$ cat config.mk
export PLATFORM = ihp-sg13g2
export DESIGN_NAME = queued_encoder
export DESIGN_NICKNAME = d
export VERILOG_FILES = /design/src/rtl/queued_encoder.sv
export SDC_FILE = /design/constraint.sdc
export NUM_CORES = 1
export LEC_CHECK = 0
export BUFFER_PORTS_ARGS = -buffer_cell sg13g2_buf_2
export CORE_UTILIZATION = 34
export DETAILED_ROUTE_END_ITERATION = 8
export PLACE_DENSITY = 0.63
export SLEW_MARGIN = 20
export SYNTH_ARGS = -nofsm -noshare
export SYNTH_HDL_FRONTEND = slang
export SYNTH_SLANG_ARGS = --single-unit
$ cat constraint.sdc
create_clock -name clk -period 1.5 [get_ports clk]
set_input_delay 0 -clock clk [delete_from_list [all_inputs] [get_ports clk]]
set_output_delay 0 -clock clk [all_outputs]
set_load 0.005 [all_outputs]
$ cat src/rtl/queued_encoder.sv
// queued_encoder: captures a multi-hot request vector and emits the index of
// each set bit over a valid/ready handshake, one index per accepted transfer.
// A single-cycle done pulse follows the last accepted code, or follows the
// load of an all-zero vector.
//
// state | meaning
// IDLE  | waiting for load; outputs quiet
// EMIT  | presenting the next pending index with code_valid high
// DONE  | one-cycle done pulse, then back to IDLE
module queued_encoder #(
  parameter bit LSB_FIRST = 1'b1
) (
  input  logic       clk,
  input  logic       rst,
  input  logic [7:0] req_in,
  input  logic       load,
  input  logic       code_ready,
  output logic       busy,
  output logic [2:0] code_out,
  output logic       code_valid,
  output logic       done
);

  typedef enum logic [1:0] {
    IDLE = 2'd0,
    EMIT = 2'd1,
    DONE = 2'd2
  } state_t;

  state_t     state_q, state_d;
  logic [7:0] pending_q, pending_d;
  logic [2:0] sel_idx;
  logic       xfer;

  // Priority pick of the next index to present from the registered pending bits.
  // The loop runs opposite to the service order so the last hit wins.
  always_comb begin
    sel_idx = 3'd0;
    if (LSB_FIRST) begin
      for (int i = 7; i >= 0; i--) begin
        if (pending_q[i]) sel_idx = 3'(i);
      end
    end else begin
      for (int i = 0; i < 8; i++) begin
        if (pending_q[i]) sel_idx = 3'(i);
      end
    end
  end

  // A transfer needs both sides; valid is only ever high in EMIT.
  assign xfer = (state_q == EMIT) && code_ready;

  // State and pending registers; reset wins over load and transfer.
  always_ff @(posedge clk) begin
    if (rst) begin
      state_q   <= IDLE;
      pending_q <= 8'h00;
    end else begin
      state_q   <= state_d;
      pending_q <= pending_d;
    end
  end

  // Next-state and pending update.
  always_comb begin
    state_d   = state_q;
    pending_d = pending_q;
    case (state_q)
      IDLE: begin
        if (load) begin
          pending_d = req_in;
          state_d   = (req_in != 8'h00) ? EMIT : DONE;
        end
      end
      EMIT: begin
        if (xfer) begin
          pending_d = pending_q & ~(8'h01 << sel_idx);
          if (pending_d == 8'h00) state_d = DONE;
        end
      end
      DONE: begin
        state_d = IDLE;
      end
      default: begin
        state_d   = IDLE;
        pending_d = 8'h00;
      end
    endcase
  end

  // Outputs decoded from the registered state only.
  always_comb begin
    busy       = 1'b0;
    code_valid = 1'b0;
    code_out   = 3'd0;
    done       = 1'b0;
    case (state_q)
      EMIT: begin
        busy       = 1'b1;
        code_valid = 1'b1;
        code_out   = sel_idx;
      end
      DONE: begin
        busy = 1'b1;
        done = 1'b1;
      end
      default: begin
        busy       = 1'b0;
        code_valid = 1'b0;
        code_out   = 3'd0;
        done       = 1'b0;
      end
    endcase
  end

endmodule

==> results of run 1 <==
-- power by group through the flow --
stage,clock (mW),combinational [mW],sequential (mW)
finish,0.0948,0.161,0.395
detailed placement,0,0.158,0.401
global placement,0,0.156,0.400
floorplan,0,0.122,0.398
CTS,0.101,0.161,0.394
global route,0.110,0.182,0.396
-- per-layer routing --
layer	routed length (µm)	GRT usage (%)	up-vias
Metal3	1151	6.056	33
Metal4	223	0.6471	0
Metal5	0	0	-
Metal1	-	-	424
Metal2	1562	12.24	353
-- per-stage QoR --
stage               power [mW]  hold slack [ps]  utilization [%]
floorplan               0.5194            111.8                -
finish                  0.6509            15.46            42.72
detailed placement      0.5584            160.8            41.60
global route            0.6877            6.109            42.72
CTS                     0.6560            9.964            42.72
global placement        0.5564            159.1            41.60
-- layout by cell type, fill, tap and decap left out --
master,count
dfrbpq_1,10
nand3_1,6
tiehi,10
inv_1,9
nor4_1,3
nor3_1,9
inv_4,1
nand2b_2,2
nand2_1,10
and2_1,1
nor2_1,1
or2_1,3
buf_2,20
or4_1,1
a21oi_1,7
nor2b_1,1
o21ai_1,6
nand4_1,1
a21oi_2,5
nand2b_1,3
a22oi_1,2
buf_1,6
a221oi_1,4
and3_1,1
nor4_2,1
a21o_1,7
dlygate4sd3_1,1
nor3_2,1
nand3b_1,1
-- worst max-delay path: cells and delay by family, from the launching register on --
family / cells / cell delay [ps]
DFF: 1 / 200
AOI/OAI and AO/OA: 3 / 500
buffers and inverters: 2 / 280
-- sequential cells by signal, indices dropped and copies added, names as in the netlist --
| signal | cells |
|---|---|
| pending_q | 8 |
| state_q | 2 |
-- path summary, 6_finish.rpt --
| kind | startpoint | to | slack (ps) | depth (start not counted) |
|---|---|---|---|---|
| worst min-delay path | req_in[1] | pending_q[1]$_SDFFE_PP0P_ | 20 | 3 |
| worst min register to register | pending_q[0]$_SDFFE_PP0P_ | pending_q[0]$_SDFFE_PP0P_ | 350 | 2 |
| worst max-delay path | state_q[0]$_SDFFE_PP0P_ | pending_q[3]$_SDFFE_PP0P_ | 400 | 5 |
| worst max register to register | state_q[0]$_SDFFE_PP0P_ | pending_q[3]$_SDFFE_PP0P_ | 400 | 5 |
-- cell families after synthesis --
group	Yosys count
flops	10
buf+inv	15
compound gates	31
simple gates	45
other cells	1
-- cell type report --
type | count | area, µm² | share of cell area (%)
clock buffer | 3 | 27.22 | 1.638
inverter | 10 | 59.88 | 3.603
multi-input combinational | 76 | 798.3 | 48.03
sequential | 10 | 489.9 | 29.48
tie | 10 | 72.58 | 4.367
timing repair buffer | 24 | 214.1 | 12.88
==> flow_summary_export.csv, run 1 <==
group,metric,value,unit
status,status,"completed",
worst_setup_path,cpPeakStageDelay,250,ps
detailed_routing,ant_nets,0,
power,p_leak,142.9,nW
synth,synth_top_cells_by_count,"dfrbpq_1, nand2_1, inv_1, nor3_1",
die,die_w,100.1,µm
synth,synth_mux_area_share,0,%
synth,synthCells,102,
clock_network,path_clk_slew,60,ps
power,power_frac_seq,60.6,%
clock_network,cts_buffer_depth,2,
worst_setup_path,worstSetupEndpointType,"register",
global_route,overflow,0,
die,num_rows,16,
power,p_comb_share,24.8,%
detailed_routing,routed_wl,2937,µm
cells_and_area,fillers,256,
sta,drv_fanout,0,
place,gp_congestion,0.4702,
sta,setup_ws,397.4,ps
clock_network,clock_latency,160,ps
sta,slew_headroom,89.10,%
clock_network,root_buffer,"buf_2",
clock_network,cts_tree,"built",
power,p_sw,0.1594,mW
worst_setup_path,arrival,1150,ps
synth,synth-simple-area-share,30.52,%
die,pin_count,18,
detailed_routing,vias,810,
power,clock_power_share,14.6,%
sta,skew,4.968,ps
clock_network,cts_htree_levels,1,
power,p_int,0.4914,mW
sta,fin_crit,1103,ps
synth,synth_comb_area_leader,"simple AND/OR/NAND/NOR gates",
cells_and_area,fin_cells,133,
detailed_routing,first_pass_iters,4,
clock_network,cts_resized,0,
die,dieArea,10010,µm²
clock_network,numCtsBuffers,3,
worst_setup_path,start_kind,"register",
detailed_routing,wl_per_cell,22.08,µm
synth,synth_cell_types,29,
global_route,antenna_found_initial,0,
cells_and_area,area_delta_synth_final,15.51,%
detailed_routing,drc,0,
detailed_routing,vias_per_cell,6.090,
die,core_area,3890,µm²
place,dpl.cell_count,129,
synth,syn_avg_cell_area,14.11,µm²
detailed_routing,drtIter0Drc,51,
global_route,grt_max_degree,9,
sta,setup_tns,0,ps
synth,syn_area,1439,µm²
die,die_h,100.1,µm
synth,synthXorXnorAreaFrac,0,%
sta,slew_violations,0,
clock_network,clock_sinks,10,
sta,finalSetupViolations,0,
global_route,grt_pass1_wl,4838,µm
die,start_util,36.99,%
worst_hold_path,hold_path_class,"in -> reg",
power,ir_drop,0.001237,V
cells_and_area,fin_nets,147,
worst_setup_path,required,1540,ps
synth,yosysTopAreaCellShare,34.05,%
sta,grt_setup_unrepaired,"false",
sta,hold_viol_final,0,
place,numPortBuffers,17,
sta,tightest_slew,273.3,ps
place,placed_area,1618,µm²
clock_network,ctsHoldBuffers,1,
synth,ys_ff_latch,10,
cells_and_area,drive_gt1_share,22.56,%
global_route,grt_pass1_vias,821,
cells_and_area,antenna_cells,0,
clock_network,post_cts.repair.setup_buffers,0,
sta,period_share,73.51,%
cells_and_area,stdcell_area,1662,µm²
power,power_density,391.7,nW/µm²
place,place_ws,422.3,ps
global_route,grt_use_total,4.522,%
worst_setup_path,cp_cell_sequence,"buf_1 > inv_1 > a22oi_1 > a21o_1 > a21oi_2",
synth,synth_compound_gate_area_share,24.96,%
synth,synth_area_leaders,"dfrbpq_1, a21o_1, nor3_1",
power,netSwitchingFraction,24.48,%
synth,yosysWarnings,1,
worst_setup_path,cpMaxStageDelayCell,"a22oi_1",
place,hpwl,2402,µm
die,tap-cell-count,0,
synth,synth-seq-area-share,34.05,%
worst_setup_path,crit_fanout,8,
synth,synth_ff_type,"dfrbpq_1",
sta,max_freq,0.9070,GHz
worst_setup_path,worstSetupPathType,"reg -> reg",
synth,synth_top_area_cell,"dfrbpq_1",
run,maxCapViolCount,0,
No activity file was read; power rests on OpenSTA's default activity.
==> run 2: changes to the inputs <==
==> constraint.sdc (replaced) <==
create_clock -name clk -period 1.1 [get_ports clk]
set_input_delay 0 -clock clk [delete_from_list [all_inputs] [get_ports clk]]
set_output_delay 0 -clock clk [all_outputs]
set_load 0.005 [all_outputs]
==> run 2 against run 1 <==
  * Total power up 38%
  * Cell area up 0.76%
  * Highest routed layer unchanged
  * Sequential power up 38%
  * Combinational power up 34%
==> flow_summary_export.csv, run 2 (synthesis gave the netlist of run 1 again) <==
group,metric,value,unit
status,status,"completed",
cells_and_area,fillers,261,
worst_setup_path,cp_num_buf_inv,1,
worst_setup_path,arrival,1060,ps
die,die_w,100.1,µm
sta,slew_headroom,88.67,%
clock_network,cts_buffer_depth,2,
sta,grt_setup_unrepaired,"false",
die,pin_count,18,
clock_network,clock_latency,160,ps
place,numPortBuffers,17,
worst_setup_path,cp_cell_sequence,"nand2b_2 > inv_4 > a22oi_1 > a21o_1 > a21oi_2",
sta,max_freq,0.9858,GHz
global_route,grt_use_total,4.759,%
global_route,overflow,0,
worst_setup_path,crit_fanout,7,
clock_network,root_buffer,"buf_2",
power,ir_drop,0.002832,V
global_route,antenna_found_initial,0,
global_route,grt_max_degree,9,
sta,finalSetupViolations,0,
cells_and_area,antenna_cells,0,
detailed_routing,wl_metal2,1641,µm
cells_and_area,area_delta_synth_final,16.39,%
worst_setup_path,start_kind,"register",
sta,slew_violations,0,
worst_setup_path,worstSetupEndpointType,"register",
die,tap-cell-count,0,
detailed_routing,first_pass_iters,4,
worst_setup_path,worstSetupPathType,"reg -> reg",
power,power_density,535.3,nW/µm²
die,start_util,36.99,%
sta,skew,4.048,ps
clock_network,cts_htree_levels,1,
sta,hold_viol_final,0,
detailed_routing,wl_per_cell,22.80,µm
cells_and_area,seqCellArea,493.5,µm²
worst_setup_path,critPathTopFamily,"compound AO/OA/AOI/OAI gates",
worst_setup_path,cpPeakStageDelay,240,ps
clock_network,numCtsBuffers,3,
sta,setup_tns,0,ps
die,core_area,3890,µm²
worst_hold_path,hold_path_class,"in -> reg",
detailed_routing,drc,0,
cells_and_area,largest_register,"pending_q",
sta,fin_crit,1014,ps
detailed_routing,metal4_length,127,µm
die,num_rows,16,
detailed_routing,vias,826,
cells_and_area,largest_reg_flops,8,
place,gp_congestion,0.4711,
detailed_routing,drtIter0Drc,62,
detailed_routing,wl_metal3,1285,µm
detailed_routing,routed_wl,3055,µm
power,p_leak,142.5,nW
detailed_routing,ant_nets,0,
global_route,grt_pass1_wl,5126,µm
sta,worst_hold_slack,14.39,ps
sta,tightest_slew,284.0,ps
die,dieArea,10010,µm²
cells_and_area,layout_common_cells,"buf_2, nand2_1, tiehi, inv_1, nor3_1",
cells_and_area,fin_nets,148,
sta,drv_fanout,0,
place,hpwl,2482,µm
power,p_total,0.8964,mW
detailed_routing,vias_per_cell,6.164,
worst_setup_path,cpMaxStageDelayCell,"a22oi_1",
clock_network,cts_tree,"built",
cells_and_area,reg_top3,"pending_q x8, state_q x2",
run,maxCapViolCount,0,
cells_and_area,final_common_cell,"buf_2",
clock_network,path_clk_slew,60,ps
sta,period_share,92.22,%
clock_network,clock_sinks,10,
cells_and_area,drive_gt1_share,24.63,%
die,die_h,100.1,µm
global_route,grt_pass1_vias,889,
worst_setup_path,required,1140,ps
cells_and_area,multi_input_area,798.3,µm²
[run 2: cell types whose count changed in the layout (fill, tap and decap cells not counted)]
cell,previous run,this run
buf_2,20,21
dfrbpq_2,0,2
dfrbpq_1,10,8
[run 2: what timing repair did]
action	CTS	global route
endpoints found under the hold margin	1	0
setup buffers	0	1
endpoints found under the setup margin	0	7
gates resized for setup	0	3
hold buffers	1	0
[run 2: path summary, 6_finish.rpt]
path / startpoint / cells past startpoint / slack, ps / end
max: state_q[1]$_SDFFE_PP0P_ / 5 / 90 / pending_q[5]$_SDFFE_PP0P_
min: req_in[1] / 3 / 10 / pending_q[1]$_SDFFE_PP0P_
max reg2reg: state_q[1]$_SDFFE_PP0P_ / 5 / 90 / pending_q[5]$_SDFFE_PP0P_
min reg2reg: pending_q[4]$_SDFFE_PP0P_ / 2 / 370 / pending_q[4]$_SDFFE_PP0P_
[run 2: power by group]
group	internal [mW]	total (mW)	switching, mW
sequential	0.523	0.547	0.0236
combinational	0.0952	0.216	0.121
clock	0.0544	0.134	0.0791
[run 2: per-layer routing]
layer / vias up / track usage [%] / share of wire (%)
Metal5: - / 0 / 0
Metal4: 0 / 0 / 4.2
Metal3: 20 / 6.851 / 42
Metal2: 377 / 12.94 / 54
Metal1: 429 / - / -
[run 2: cell type report]
| cell class | instances | share of cell area [%] |
|---|---|---|
| timing repair buffer | 25 | 13.33 |
| clock buffer | 3 | 1.625 |
| inverter | 10 | 3.575 |
| tie | 10 | 4.334 |
| multi-input combinational | 76 | 47.67 |
| sequential | 10 | 29.47 |
[run 2: metrics by stage]
stage / area [µm²] / instances / utilization [%] / setup WS [ps]
2_1_floorplan: 1504 / 111 / - / 205.2
3_3_place_gp: 1618 / 129 / 41.60 / 136.3
3_5_place_dp: 1618 / 129 / 41.60 / 77.39
4_1_cts: 1662 / 133 / 42.72 / 48.86
5_1_grt: 1675 / 134 / 43.05 / 2.649
6_report: 1675 / 134 / 43.05 / 85.61
[run 2: worst reg2reg max path: cells and delay by family (launching register included)]
family          cells  stage delay, ps
flops               1             230
compound gates      3             490
simple gates        1             140
buf+inv             1              40
